$ cat src/rtl/adder_arbiter_if.sv
// Bundle of requester-side and adder-side signals around adder_arbiter.
// slave = arbiter view, master = environment (requesters + adder) view.
interface adder_arbiter_if #(
    parameter int NREQ  = 4,
    parameter int WIDTH = 32
);
    logic [NREQ-1:0]       req_valid;
    logic [NREQ-1:0]       req_ready;
    logic [NREQ*WIDTH-1:0] req_a;
    logic [NREQ*WIDTH-1:0] req_b;
    logic [NREQ-1:0]       rsp_valid;
    logic [WIDTH-1:0]      rsp_res;
    logic                  rsp_overflow;
    logic                  rsp_timeout;
    logic                  busy;
    logic                  add_start;
    logic [WIDTH-1:0]      add_a;
    logic [WIDTH-1:0]      add_b;
    logic                  add_ready;
    logic [WIDTH-1:0]      add_res;
    logic                  add_overflow;

    modport slave (
        input  req_valid, req_a, req_b, add_ready, add_res, add_overflow,
        output req_ready, rsp_valid, rsp_res, rsp_overflow, rsp_timeout,
               busy, add_start, add_a, add_b
    );

    modport master (
        output req_valid, req_a, req_b, add_ready, add_res, add_overflow,
        input  req_ready, rsp_valid, rsp_res, rsp_overflow, rsp_timeout,
               busy, add_start, add_a, add_b
    );
endinterface

$ cat src/rtl/adder_arbiter.sv
// Round-robin arbiter sharing one sequential adder among NREQ requesters,
// with a watchdog that forces a timeout response if the adder never answers.
module adder_arbiter #(
    parameter int NREQ    = 4,
    parameter int WIDTH   = 32,
    parameter int TIMEOUT = 64
) (
    input  logic             clk,
    input  logic             rst,
    adder_arbiter_if.slave   bus
);
    localparam int GW = $clog2(NREQ);
    localparam int TW = $clog2(TIMEOUT);

    typedef enum logic [1:0] {S_IDLE, S_ISSUE, S_WAIT, S_RESP} state_t;

    state_t           state_q, state_d;
    logic [GW-1:0]    last_grant_q, grant_q;
    logic [TW-1:0]    timer_q;
    logic [WIDTH-1:0] add_a_q, add_b_q, rsp_res_q;
    logic             rsp_ovf_q, rsp_to_q;

    logic [WIDTH-1:0] a_arr [NREQ];
    logic [WIDTH-1:0] b_arr [NREQ];
    logic [NREQ-1:0]  above_last, req_hi;
    logic [GW-1:0]    hi_idx, lo_idx, grant_sel;
    logic             any_req, timeout_hit, accept, resp_fire;

    generate
        for (genvar gi = 0; gi < NREQ; gi++) begin : g_slice
            assign a_arr[gi]      = bus.req_a[gi*WIDTH +: WIDTH];
            assign b_arr[gi]      = bus.req_b[gi*WIDTH +: WIDTH];
            assign above_last[gi] = (GW'(gi) > last_grant_q);
        end
    endgenerate

    // Requests above the last grant win; otherwise wrap to the lowest index.
    assign req_hi  = bus.req_valid & above_last;
    assign any_req = |bus.req_valid;

    always_comb begin
        hi_idx = '0;
        lo_idx = '0;
        for (int i = NREQ-1; i >= 0; i--) begin
            if (req_hi[i])        hi_idx = GW'(i);
            if (bus.req_valid[i]) lo_idx = GW'(i);
        end
        grant_sel = (|req_hi) ? hi_idx : lo_idx;
    end

    assign timeout_hit = (timer_q == TW'(TIMEOUT-1));

    always_ff @(posedge clk) begin
        if (rst) state_q <= S_IDLE;
        else     state_q <= state_d;
    end

    always_comb begin
        state_d = state_q;
        case (state_q)
            S_IDLE:  if (any_req) state_d = S_ISSUE;
            S_ISSUE: state_d = S_WAIT;
            S_WAIT:  if (bus.add_ready || timeout_hit) state_d = S_RESP;
            S_RESP:  state_d = S_IDLE;
            default: state_d = S_IDLE;
        endcase
    end

    // Pulses are masked during reset so nothing leaks out of an aborted transaction.
    always_comb begin
        accept        = (state_q == S_IDLE) && any_req && !rst;
        resp_fire     = (state_q == S_RESP) && !rst;
        bus.add_start = (state_q == S_ISSUE) && !rst;
        bus.busy      = (state_q != S_IDLE);
        bus.req_ready = '0;
        bus.rsp_valid = '0;
        for (int i = 0; i < NREQ; i++) begin
            bus.req_ready[i] = accept    && (grant_sel == GW'(i));
            bus.rsp_valid[i] = resp_fire && (grant_q   == GW'(i));
        end
    end

    always_ff @(posedge clk) begin
        if (rst) begin
            last_grant_q <= GW'(NREQ-1);
            grant_q      <= '0;
            timer_q      <= '0;
            add_a_q      <= '0;
            add_b_q      <= '0;
            rsp_res_q    <= '0;
            rsp_ovf_q    <= 1'b0;
            rsp_to_q     <= 1'b0;
        end else begin
            case (state_q)
                S_IDLE: begin
                    if (any_req) begin
                        grant_q <= grant_sel;
                        add_a_q <= a_arr[grant_sel];
                        add_b_q <= b_arr[grant_sel];
                    end
                end
                S_ISSUE: timer_q <= '0;
                S_WAIT: begin
                    timer_q <= timer_q + 1'b1;
                    if (bus.add_ready) begin
                        rsp_res_q <= bus.add_res;
                        rsp_ovf_q <= bus.add_overflow;
                        rsp_to_q  <= 1'b0;
                    end else if (timeout_hit) begin
                        rsp_res_q <= '0;
                        rsp_ovf_q <= 1'b0;
                        rsp_to_q  <= 1'b1;
                    end
                end
                S_RESP:  last_grant_q <= grant_q;
                default: ;
            endcase
        end
    end

    assign bus.add_a        = add_a_q;
    assign bus.add_b        = add_b_q;
    assign bus.rsp_res      = rsp_res_q;
    assign bus.rsp_overflow = rsp_ovf_q;
    assign bus.rsp_timeout  = rsp_to_q;
endmodule

$ cat src/flat_wrapper.sv
// flat-port wrapper written by rule: the top's interface ports become plain ports
module adder_arbiter_flat 
#(
    parameter int NREQ    = 4,
    parameter int WIDTH   = 32,
    parameter int TIMEOUT = 64
)
  (clk, rst, bus_req_valid, bus_req_a, bus_req_b, bus_add_ready, bus_add_res, bus_add_overflow, bus_req_ready, bus_rsp_valid, bus_rsp_res, bus_rsp_overflow, bus_rsp_timeout, bus_busy, bus_add_start, bus_add_a, bus_add_b);
  adder_arbiter_if #(.NREQ(NREQ), .WIDTH(WIDTH)) bus_i ();
  input  logic clk;
  input  logic rst;
  input wire logic [$bits(bus_i.req_valid)-1:0] bus_req_valid;
  input wire logic [$bits(bus_i.req_a)-1:0] bus_req_a;
  input wire logic [$bits(bus_i.req_b)-1:0] bus_req_b;
  input wire logic [$bits(bus_i.add_ready)-1:0] bus_add_ready;
  input wire logic [$bits(bus_i.add_res)-1:0] bus_add_res;
  input wire logic [$bits(bus_i.add_overflow)-1:0] bus_add_overflow;
  output wire logic [$bits(bus_i.req_ready)-1:0] bus_req_ready;
  output wire logic [$bits(bus_i.rsp_valid)-1:0] bus_rsp_valid;
  output wire logic [$bits(bus_i.rsp_res)-1:0] bus_rsp_res;
  output wire logic [$bits(bus_i.rsp_overflow)-1:0] bus_rsp_overflow;
  output wire logic [$bits(bus_i.rsp_timeout)-1:0] bus_rsp_timeout;
  output wire logic [$bits(bus_i.busy)-1:0] bus_busy;
  output wire logic [$bits(bus_i.add_start)-1:0] bus_add_start;
  output wire logic [$bits(bus_i.add_a)-1:0] bus_add_a;
  output wire logic [$bits(bus_i.add_b)-1:0] bus_add_b;
  assign bus_i.req_valid = bus_req_valid;
  assign bus_i.req_a = bus_req_a;
  assign bus_i.req_b = bus_req_b;
  assign bus_i.add_ready = bus_add_ready;
  assign bus_i.add_res = bus_add_res;
  assign bus_i.add_overflow = bus_add_overflow;
  assign bus_req_ready = bus_i.req_ready;
  assign bus_rsp_valid = bus_i.rsp_valid;
  assign bus_rsp_res = bus_i.rsp_res;
  assign bus_rsp_overflow = bus_i.rsp_overflow;
  assign bus_rsp_timeout = bus_i.rsp_timeout;
  assign bus_busy = bus_i.busy;
  assign bus_add_start = bus_i.add_start;
  assign bus_add_a = bus_i.add_a;
  assign bus_add_b = bus_i.add_b;
  adder_arbiter #(.NREQ(NREQ), .WIDTH(WIDTH), .TIMEOUT(TIMEOUT)) u_core (.clk(clk), .rst(rst), .bus(bus_i));
endmodule
$ cat config.mk
export PLATFORM = ihp-sg13g2
export DESIGN_NAME = adder_arbiter_flat
export DESIGN_NICKNAME = d
export VERILOG_FILES = /design/src/rtl/adder_arbiter_if.sv /design/src/rtl/adder_arbiter.sv /design/src/flat_wrapper.sv
export SDC_FILE = /design/constraint.sdc
export NUM_CORES = 1
export LEC_CHECK = 0
export BUFFER_PORTS_ARGS = -buffer_cell sg13g2_buf_1
export CAP_MARGIN = 25
export CORE_UTILIZATION = 46
export DETAILED_ROUTE_END_ITERATION = 10
export PLACE_DENSITY = 0.83
export SYNTH_ARGS = -nofsm -noshare
export SYNTH_HDL_FRONTEND = slang
export SYNTH_SLANG_ARGS = --single-unit
$ cat constraint.sdc
create_clock -name clk -period 1.2 [get_ports clk]
set_input_delay 0.18 -clock clk [delete_from_list [all_inputs] [get_ports clk]]
set_output_delay 0.18 -clock clk [all_outputs]
set_load 0.02 [all_outputs]
==> qor.yml, run 1 <==
status: "complete, but fails checks"
violations: "fanout limit, setup timing"
ys_ff_latch: 110
hp-class: "in2reg"
startpoint_type: "register"
h-tree-depth: 4
grt_max_degree: 17
io_buffers: 403
avgSynthCellArea_um2: 17.72
arrival_ns: 1.21
cts_tree: "built"
final_layout_size_suffix_gt1_share_pct: 10.76
die_w_um: 189.8
power_leakage_nw: 536.7
finalPower_w: 0.01182
critPathMaxFanout: 4
synth_top_flop_cell: "dfrbpq_1"
path_clk_slew_ns: 0.03
end_kind: "output pin"
regArea_um2: 5396
insertion_delay_ns: 0.30
cts_buffer_depth: 2
root_buffer: "buf_8"
dp_hpwl_um: 29920
pre_cts_ws_ns: -0.2437
wl_per_cell_um: 29.02
period_minus_slack_ns: 1.388
fillers: 1047
finalWirelength_um: 36140
period_share_pct: 115.7
setup-violations-final: 67
syn2layout_area_growth_pct: 51.81
wirelength_metal2_um: 17650
ys_seq_area_share_pct: 48.90
rsz0062_at_grt: "true"
utilization_pct: 71.84
tightest_slew_ns: 0.2197
drv_cap: 0
core.rowCount: 40
antenna_found_initial: 0
dp.cells: 1202
nNetsFinal: 1541
fin_cells: 1245
via_per_inst: 5.763
grt_pass1_vias: 7221
synth_warnings: 1
start_util_pct: 47.32
diodes: 0
max-vdd-ir-drop_v: 0.01942
tapCellCount: 0
fin_ws_ns: -0.1883
firstDrtPassIters: 4
hold_violations: 0
drv_fanout: 1
drcViolationCount: 0
critPathKind: "reg2out"
slew_violations: 0
cts.sinks: 110
synthDistinctLibCells: 29
grt_usage_pct: 12.88
ant_nets: 0
synthCells: 622
p_per_area_nw_per_um2: 706.0
drt_iter0_markers: 691
crit_required_ns: 1.02
dieArea_um2: 36030
slew_headroom_pct: 91.24
place_congestion: 0.6181
vias: 7175
hold_buffers: 0
core_area_um2: 23300
clock.fmax_ghz: 0.7203
wl_metal3_um: 16680
wl_metal4_um: 1789
die_y_um: 189.8
multi_input_area_um2: 4226
skew_ns: 0.009026
grt_first_pass_wirelength_um: 52330
io_pins: 404
grt.overflow.total: 0
cts_buffers: 17
synth_area_um2: 11020
critical path: stages (launching register included):
cell,delay (ns)
dfrbpq_2,0.19
nand2b_1,0.11
a221oi_1,0.22
nor2b_2,0.07
buf_8,0.09
buf_16,0.07
inv_8,0.02
nor3_2,0.02
buf_2,0.11
power breakdown:
group	switching, W	internal, W
Clock	0.00103	0.00200
Combinational	0.00163	0.00129
Sequential	0.000182	0.00569
cells in the final DEF, fill, tap and decap left out, types with 2 or more instances in the layout:
| master | synthesis | final |
|---|---|---|
| nand4_1 | 2 | 2 |
| buf_8 | 21 | 36 |
| buf_4 | 25 | 8 |
| nor2b_1 | 6 | 5 |
| dfrbpq_1 | 110 | 106 |
| a21oi_1 | 14 | 13 |
| dfrbpq_2 | 0 | 4 |
| nand2b_2 | 1 | 2 |
| nand2_1 | 6 | 4 |
| o21ai_1 | 9 | 9 |
| xnor2_1 | 2 | 2 |
| nand2b_1 | 10 | 9 |
| inv_4 | 0 | 3 |
| nor3_1 | 15 | 9 |
| a21oi_2 | 1 | 2 |
| buf_1 | 16 | 478 |
| or2_1 | 5 | 4 |
| nor2b_2 | 2 | 3 |
| inv_1 | 73 | 70 |
| nor4_1 | 2 | 2 |
| buf_2 | 11 | 39 |
| a221oi_1 | 130 | 130 |
| nand2_2 | 1 | 3 |
| nor3_2 | 0 | 6 |
| nand3_1 | 5 | 5 |
| buf_16 | 0 | 24 |
| a21o_1 | 2 | 2 |
| and2_1 | 6 | 5 |
| tiehi | 1 | 110 |
| a22oi_1 | 97 | 97 |
| nor2_1 | 47 | 47 |
cells in the mapped netlist, types with 2 or more instances:
cell	count	area share, %
a21o_1	2	0.23
a21oi_1	14	1.2
a221oi_1	130	17
a22oi_1	97	9.5
and2_1	6	0.49
buf_1	16	1.1
buf_2	11	0.91
buf_4	25	3.3
buf_8	21	4.5
dfrbpq_1	110	49
inv_1	73	3.6
nand2_1	6	0.40
nand2b_1	10	0.82
nand3_1	5	0.41
nand4_1	2	0.20
nor2_1	47	3.1
nor2b_1	6	0.49
nor2b_2	2	0.23
nor3_1	15	1.2
nor4_1	2	0.20
o21ai_1	9	0.74
or2_1	5	0.41
xnor2_1	2	0.26
worst paths after layout:
kind | from | to | slack (ns) | depth (start not counted)
max | u_core.last_grant_q[0] | bus_req_ready[3] | -0.19 | 8
min | bus_add_res[24] | u_core.bus.rsp_res[24] | 0.06 | 3
max reg2reg | u_core.last_grant_q[0] | u_core.bus.add_b[0] | -0.14 | 10
min reg2reg | u_core.bus.add_a[21] | u_core.bus.add_a[21] | 0.30 | 2
per-stage QoR:
stage	setup TNS [ns]	hold slack (ns)	area, um2
floorplan	-0.06931	0.2943	11820
global placement	-5.559	0.2755	15210
detailed placement	-11.07	0.2911	15210
CTS	-3.667	0.03800	16490
global route	-8.950	0.03845	16740
finish	-4.505	0.06002	16740
sequential cells by signal (all words and copies together), names as in the netlist:
| register | flops |
|---|---|
| u_core.bus.add_a | 32 |
| u_core.state_q | 2 |
| u_core.bus.rsp_timeout | 1 |
| u_core.timer_q | 6 |
| u_core.bus.rsp_res | 32 |
| u_core.grant_q | 2 |
| u_core.bus.add_b | 32 |
| u_core.bus.rsp_overflow | 1 |
| u_core.last_grant_q | 2 |
final cells by class:
class                   instances  area share (%)
repair buffers                568           30.64
flip-flops and latches        110           32.24
clock inverters                 2         0.06505
inverters                      73           2.559
clock buffers                  17           4.477
multi-input cells             365           25.25
tie cells                     110           4.770
kinds of logic after synthesis:
| kind of cell | synth area share [%] |
|---|---|
| buffers and inverters | 13.35 |
| AOI/OAI and AO/OA | 28.93 |
| other | 0.06585 |
| muxes | 0.1646 |
| and+or+nand+nor | 8.331 |
| xor gates and xnor gates | 0.2634 |
| DFF | 48.90 |
per-layer routing:
layer	GRT usage (%)	vias to the layer above	share of wire (%)
Metal1	-	3630	-
Metal2	31.66	3245	49
Metal3	20.82	296	46
Metal4	0.1982	4	5.0
Metal5	0	-	0.044
timing repair:
| item | in CTS | in global routing |
|---|---|---|
| endpoints found under the setup margin | 30 | 103 |
| resized for setup | 57 | 35 |
| pin swaps | 50 | 54 |
| setup buffers | 19 | 6 |
| gates cloned | 0 | 0 |
Power figures use the tool's default switching activity.
==> run 2: changes to the inputs <==
- CORE_ASPECT_RATIO: default -> 0.7
- PLACE_DENSITY: 0.83 -> default
- PLACE_DENSITY_LB_ADDON: default -> 0.3
==> run 2 against run 1 <==
  * The run still ends with fanout limit, setup timing unresolved
  * Clock-buffer cell count unchanged
  * Combinational power up 6%
  * Core utilization up 3.3 points
  * Total power up 1.4%
  * Register-to-register slack about the same
==> qor.yml, run 2 (same netlist as run 1, synthesis figures left out) <==
r2r_end: "u_core.bus.add_b[1]"
period_share_pct: 115.8  # about the same
slew_headroom_pct: 89.76  # -1.5 points
insertion_delay_ns: 0.30  # about the same
cp_num_cells: 8  # unchanged
skew_ns: 0.006266  # -0.002760 ns
clock.fmax_ghz: 0.7199  # about the same
syn2layout_area_growth_pct: 56.80
dieArea_um2: 36200  # +0.48%
diodes: 0  # unchanged
critPathBufInv: 4  # unchanged
root_buffer: "buf_8"
drcViolationCount: 0  # unchanged
tightest_slew_ns: 0.2567  # +0.03700 ns
grt_pass1_vias: 7420  # +2.8%
reg2regPathDepth: 10  # unchanged
nNetsFinal: 1571  # +1.9%
end_kind: "output pin"
grt.overflow.total: 0  # unchanged
fillers: 1035  # -1.1%
fin_ws_ns: -0.1890  # -0.0007620 ns
finalWirelength_um: 37420  # +3.6%
die_y_um: 164.5  # -13%
via_per_inst: 5.712  # -0.88%
critPathMaxFanout: 4  # unchanged
timing.hold.ws_ns: 0.06042  # +0.0004026 ns
r2r-start: "u_core.last_grant_q[1]"
grt_usage_pct: 13.04  # +0.16 points
grt_first_pass_wirelength_um: 53220  # +1.7%
core_area_um2: 22990  # -1.3%
violations: "fanout limit, setup timing"
multi_input_area_um2: 4264  # +0.90%
status: "complete, but fails checks"
drt_iter0_markers: 501  # -27%
regArea_um2: 5398  # about the same
startpoint_type: "register"
dp_hpwl_um: 30650  # +2.5%
io_pins: 404  # unchanged
slew_violations: 0  # unchanged
period_minus_slack_ns: 1.389  # +0.0007620 ns
h-tree-depth: 4  # unchanged
final_common_cell: "buf_1"
cts_tree: "built"
cts_buffers: 17  # unchanged
pre_cts_ws_ns: -0.3264  # -0.08261 ns
critPathKind: "reg2out"
final_cell_mix: "buf_1 (484), a221oi_1 (130), tiehi (110), dfrbpq_1 (105), a22oi_1 (97)"
cts_buffer_depth: 2  # unchanged
firstDrtPassIters: 5  # +1
hp-class: "in2reg"
p_per_area_nw_per_um2: 693.0  # -1.8%
max-vdd-ir-drop_v: 0.01590  # -18%
core.rowCount: 33  # -18%
hold_violations: 0  # unchanged
arrival_ns: 1.21  # about the same
r2r_setup_slack_ns: -0.14  # about the same
setup-violations-final: 70  # +4.5%
crit_required_ns: 1.02  # about the same
crit_slowest_cell: "dfrbpq_2"
ant_nets: 0  # unchanged
path_cells: "buf_1 > nand2b_1 > a221oi_1 > nor2b_2 > buf_2 > inv_2 > nor3_2 > buf_8"
drv_cap: 0  # unchanged
grt_max_degree: 17  # unchanged
antenna_found_initial: 0  # unchanged
die_w_um: 220.0  # +16%
crit_family: "buffers and inverters"
power_leakage_nw: 483.7  # -9.9%
final_layout_size_suffix_gt1_share_pct: 13.18  # +2.4 points
io_buffers: 403  # unchanged
cp-startpoint: "u_core.last_grant_q[0]"
drv_fanout: 1  # unchanged
wl_per_cell_um: 29.35  # +1.1%
rsz0062_at_grt: "true"
path_clk_slew_ns: 0.03  # about the same
cp_slowest_stage_delay_ns: 0.20  # -0.02 ns
start_util_pct: 47.95  # +0.63 points
place_congestion: 0.6338  # +2.5%
tapCellCount: 0  # unchanged
cts.sinks: 110  # unchanged
vias: 7283  # +1.5%
endpoint: "bus_req_ready[3]"
-- run 2: cell count changes in the layout (fill, tap and decap cells not counted), moves of 4 or more --
cell	before	now
buf_8	36	43
buf_1	478	484
nor2_1	47	41
nor2_2	0	6
buf_2	39	50
buf_16	24	28
-- run 2: per-layer routing --
layer | routed length, um | global-route usage [%]
Metal2 | 19290 | 31.99
Metal3 | 16850 | 21.15
Metal4 | 1276 | 0.2745
Metal5 | 10 | 0
-- run 2: worst min-delay path, cell delays in order --
cell and delay, ns:
buf_1 0.05, a22oi_1 0.06, nor2_1 0.04
-- run 2: how the worst min path moves through the flow --
stage / startpoint / end / slack (ns) / cells past startpoint
6_report: bus_add_res[29] / u_core.bus.rsp_res[29] / 0.06 / 3
5_1_grt: bus_add_res[11] / u_core.bus.rsp_res[11] / 0.04 / 3
4_1_cts: bus_add_res[19] / u_core.bus.rsp_res[19] / 0.04 / 3
3_5_place_dp: u_core.bus.rsp_timeout / u_core.bus.rsp_timeout / 0.28 / 2
3_3_place_gp: u_core.bus.rsp_timeout / u_core.bus.rsp_timeout / 0.28 / 2
2_1_floorplan: bus_add_overflow / u_core.bus.rsp_overflow / 0.29 / 2
-- run 2: final cells by class --
cell class | count | area share [%]
multi-input cells | 365 | 24.67
flip-flops and latches | 110 | 31.23
repair buffers | 598 | 32.67
clock buffers | 17 | 4.335
inverters | 73 | 2.425
clock inverters | 2 | 0.06298
tie cells | 110 | 4.618
-- run 2: repair_timing --
action / 4_1_cts / 5_1_grt
cloned: 0 / 0
pin swaps: 61 / 113
gates resized for setup: 72 / 78
endpoints found under the setup margin: 55 / 109
setup buffers: 29 / 13
hold buffers: 0 / 0
-- run 2: power by group --
group	internal [W]	switching [W]	total, W
Clock	0.00200	0.00102	0.00302
Combinational	0.00140	0.00168	0.00308
Sequential	0.00569	0.000190	0.00588
Total	0.00909	0.00289	0.0120
-- run 2: per-stage QoR --
stage | area (um2) | setup TNS (ns) | utilization, % | cells | total power, W
global placement | 15290 | -6.916 | 66.49 | 1217 | 0.008480
floorplan | 11820 | -0.06931 | - | 731 | 0.007555
finish | 17290 | -5.535 | 75.18 | 1275 | 0.01198
CTS | 16780 | -1.567 | 72.97 | 1266 | 0.01179
detailed placement | 15300 | -11.97 | 66.55 | 1219 | 0.008547
global route | 17290 | -12.85 | 75.18 | 1275 | 0.01247
==> run 3: changes to the inputs <==
- CORE_MARGIN: default -> 24
==> run 3 against run 2 <==
  * The flow still finishes with violations (fanout limit, setup timing)
  * Clock skew about the same
  * Maximum frequency down 2.6%
  * Sequential share of layout area down 0.97 points
  * Clock power up 2%
  * Design area up 3.2%
  * Critical path type unchanged
  * Total power up 4.1%
  * Sequential power about the same
  * Highest routed layer unchanged
  * Critical path depth unchanged
  * Cell count up 1.1%
  * Register-to-register slack worse by 0.02 ns
==> qor.yml, run 3 (same netlist as run 1, synthesis figures left out) <==
slew_violations: 0  # unchanged
fin_ws_ns: -0.2267  # -0.03765 ns
ant_nets: 0  # unchanged
dp.cells: 1230  # +0.90%
p_int_w: 0.009427  # +3.7%
power_leakage_nw: 492.1  # +1.8%
root_buffer: "buf_8"
path_clk_slew_ns: 0.03  # about the same
hp-class: "in2reg"
dp_hpwl_um: 32680  # +6.6%
startpoint_type: "register"
io_pins: 404  # unchanged
diodes: 0  # unchanged
h-tree-depth: 4  # unchanged
grt_first_pass_wirelength_um: 56340  # +5.9%
grt.overflow.total: 0  # unchanged
grt_max_degree: 17  # unchanged
fin_cells: 1289  # +1.1%
cts_buffers: 17  # unchanged
drv_fanout: 1  # unchanged
die_w_um: 233.0  # +5.9%
grt_pass1_vias: 7680  # +3.5%
insertion_delay_ns: 0.30  # about the same
power_frac_comb_pct: 28.2  # +2.5 points
wl_per_cell_um: 31.60  # +7.7%
critPathMaxFanout: 4  # unchanged
final_common_cell: "buf_1"
rsz0062_at_grt: "true"
antenna_found_initial: 0  # unchanged
max-vdd-ir-drop_v: 0.01426  # -10%
period_share_pct: 118.9  # +3.1 points
drcViolationCount: 0  # unchanged
setup-violations-final: 73  # +4.3%
p_per_area_nw_per_um2: 698.8  # +0.83%
die_y_um: 177.5  # +7.9%
swShare_pct: 24.36  # +0.27 points
via_per_inst: 5.860  # +2.6%
syn2layout_area_growth_pct: 61.80
drt_iter0_markers: 535  # +6.8%
skew_ns: 0.006684  # +0.0004178 ns
cts.sinks: 110  # unchanged
arrival_ns: 1.25  # +0.04 ns
tightest_slew_ns: 0.2230  # -0.03369 ns
p_clk_share_pct: 24.6  # -0.6 points
crit_required_ns: 1.02  # about the same
finalWirelength_um: 40730  # +8.8%
core.rowCount: 33  # unchanged
cts_tree: "built"
vias: 7553  # +3.7%
timing.hold.ws_ns: 0.05627  # -0.004151 ns
io_buffers: 403  # unchanged
place_congestion: 0.6702  # +5.7%
utilization_pct: 77.38  # +2.2 points
clock.fmax_ghz: 0.7009  # -2.6%
core_area_um2: 23050  # +0.26%
firstDrtPassIters: 5  # unchanged
slew_headroom_pct: 91.11  # +1.3 points
nNetsFinal: 1585  # +0.89%
grt_usage_pct: 12.10  # -0.94 points
seqPwrFrac_pct: 47.2  # -1.9 points
critPathKind: "reg2out"
violations: "fanout limit, setup timing"
final_layout_size_suffix_gt1_share_pct: 13.03  # -0.14 points
period_minus_slack_ns: 1.427  # +0.03765 ns
start_util_pct: 47.82  # -0.12 points
status: "complete, but fails checks"
final_cell_mix: "buf_1 (491), a221oi_1 (130), tiehi (110), dfrbpq_1 (105), a22oi_1 (97)"
end_kind: "output pin"
p_sw_w: 0.003037  # +5.2%
hold_buffers: 0  # unchanged
tapCellCount: 0  # unchanged
dieArea_um2: 41370  # +14%
cts_buffer_depth: 2  # unchanged
drv_cap: 0  # unchanged
hold_violations: 0  # unchanged
## run 3: path summary, 6_finish.rpt
path                                              from                endpoint  slack (ns)  cells past startpoint
worst max register to register  u_core.last_grant_q[0]    u_core.bus.add_a[24]       -0.16                     10
worst max-delay path            u_core.last_grant_q[0]        bus_req_ready[0]       -0.23                      8
worst min-delay path                   bus_add_res[22]  u_core.bus.rsp_res[22]        0.06                      3
worst min register to register  u_core.bus.rsp_timeout  u_core.bus.rsp_timeout        0.29                      2
## run 3: what timing repair did
action / in CTS / in global routing
setup buffers: 26 / 15
gates cloned: 0 / 0
endpoints found under the setup margin: 30 / 106
resized for setup: 64 / 120
pin swaps: 26 / 130
## run 3: layer usage
metal | GRT usage, % | routed length (um) | vias to the layer above
Metal4 | 0.03211 | 1535 | 10
Metal5 | 0.1501 | 144 | -
Metal3 | 19.51 | 17720 | 271
Metal2 | 29.85 | 21330 | 3546
Metal1 | - | - | 3726
## run 3: metrics by stage
step	area (um2)	setup slack, ns	total power, W	TNS (ns)
floorplan	11820	-0.02094	0.007555	-0.06931
global route	17840	-0.2955	0.01293	-12.41
CTS	16730	-0.1170	0.01195	-3.706
finish	17840	-0.2267	0.01246	-6.393
global placement	15440	-0.09960	0.008650	-3.919
detailed placement	15450	-0.3192	0.008704	-7.105
## run 3: area by class of cell
cell class                 instances  area [um2]
tie                              110       798.3
clock inverter                     2       10.89
sequential                       110        5398
fill                             920        5215
multi-input combinational        365        4229
inverter                          73       422.8
timing repair buffer             612        6229
clock buffer                      17       749.3
## run 3: worst max-delay path, cell delays in order, from the launching register on
cell and delay (ns):
dfrbpq_2 0.20, buf_1 0.08, nand2_1 0.07, a21oi_1 0.13, nand2b_2 0.13, buf_8 0.08
inv_4 0.02, nor3_2 0.11, buf_2 0.13
## run 3: power groups by stage
stage	combinational [W]	sequential, W	clock (W)
after global placement	0.00276	0.00589	0
after floorplan	0.00139	0.00616	0
after detailed placement	0.00280	0.00591	0
after global routing	0.00378	0.00592	0.00323
final	0.00352	0.00588	0.00307
after CTS	0.00299	0.00587	0.00309
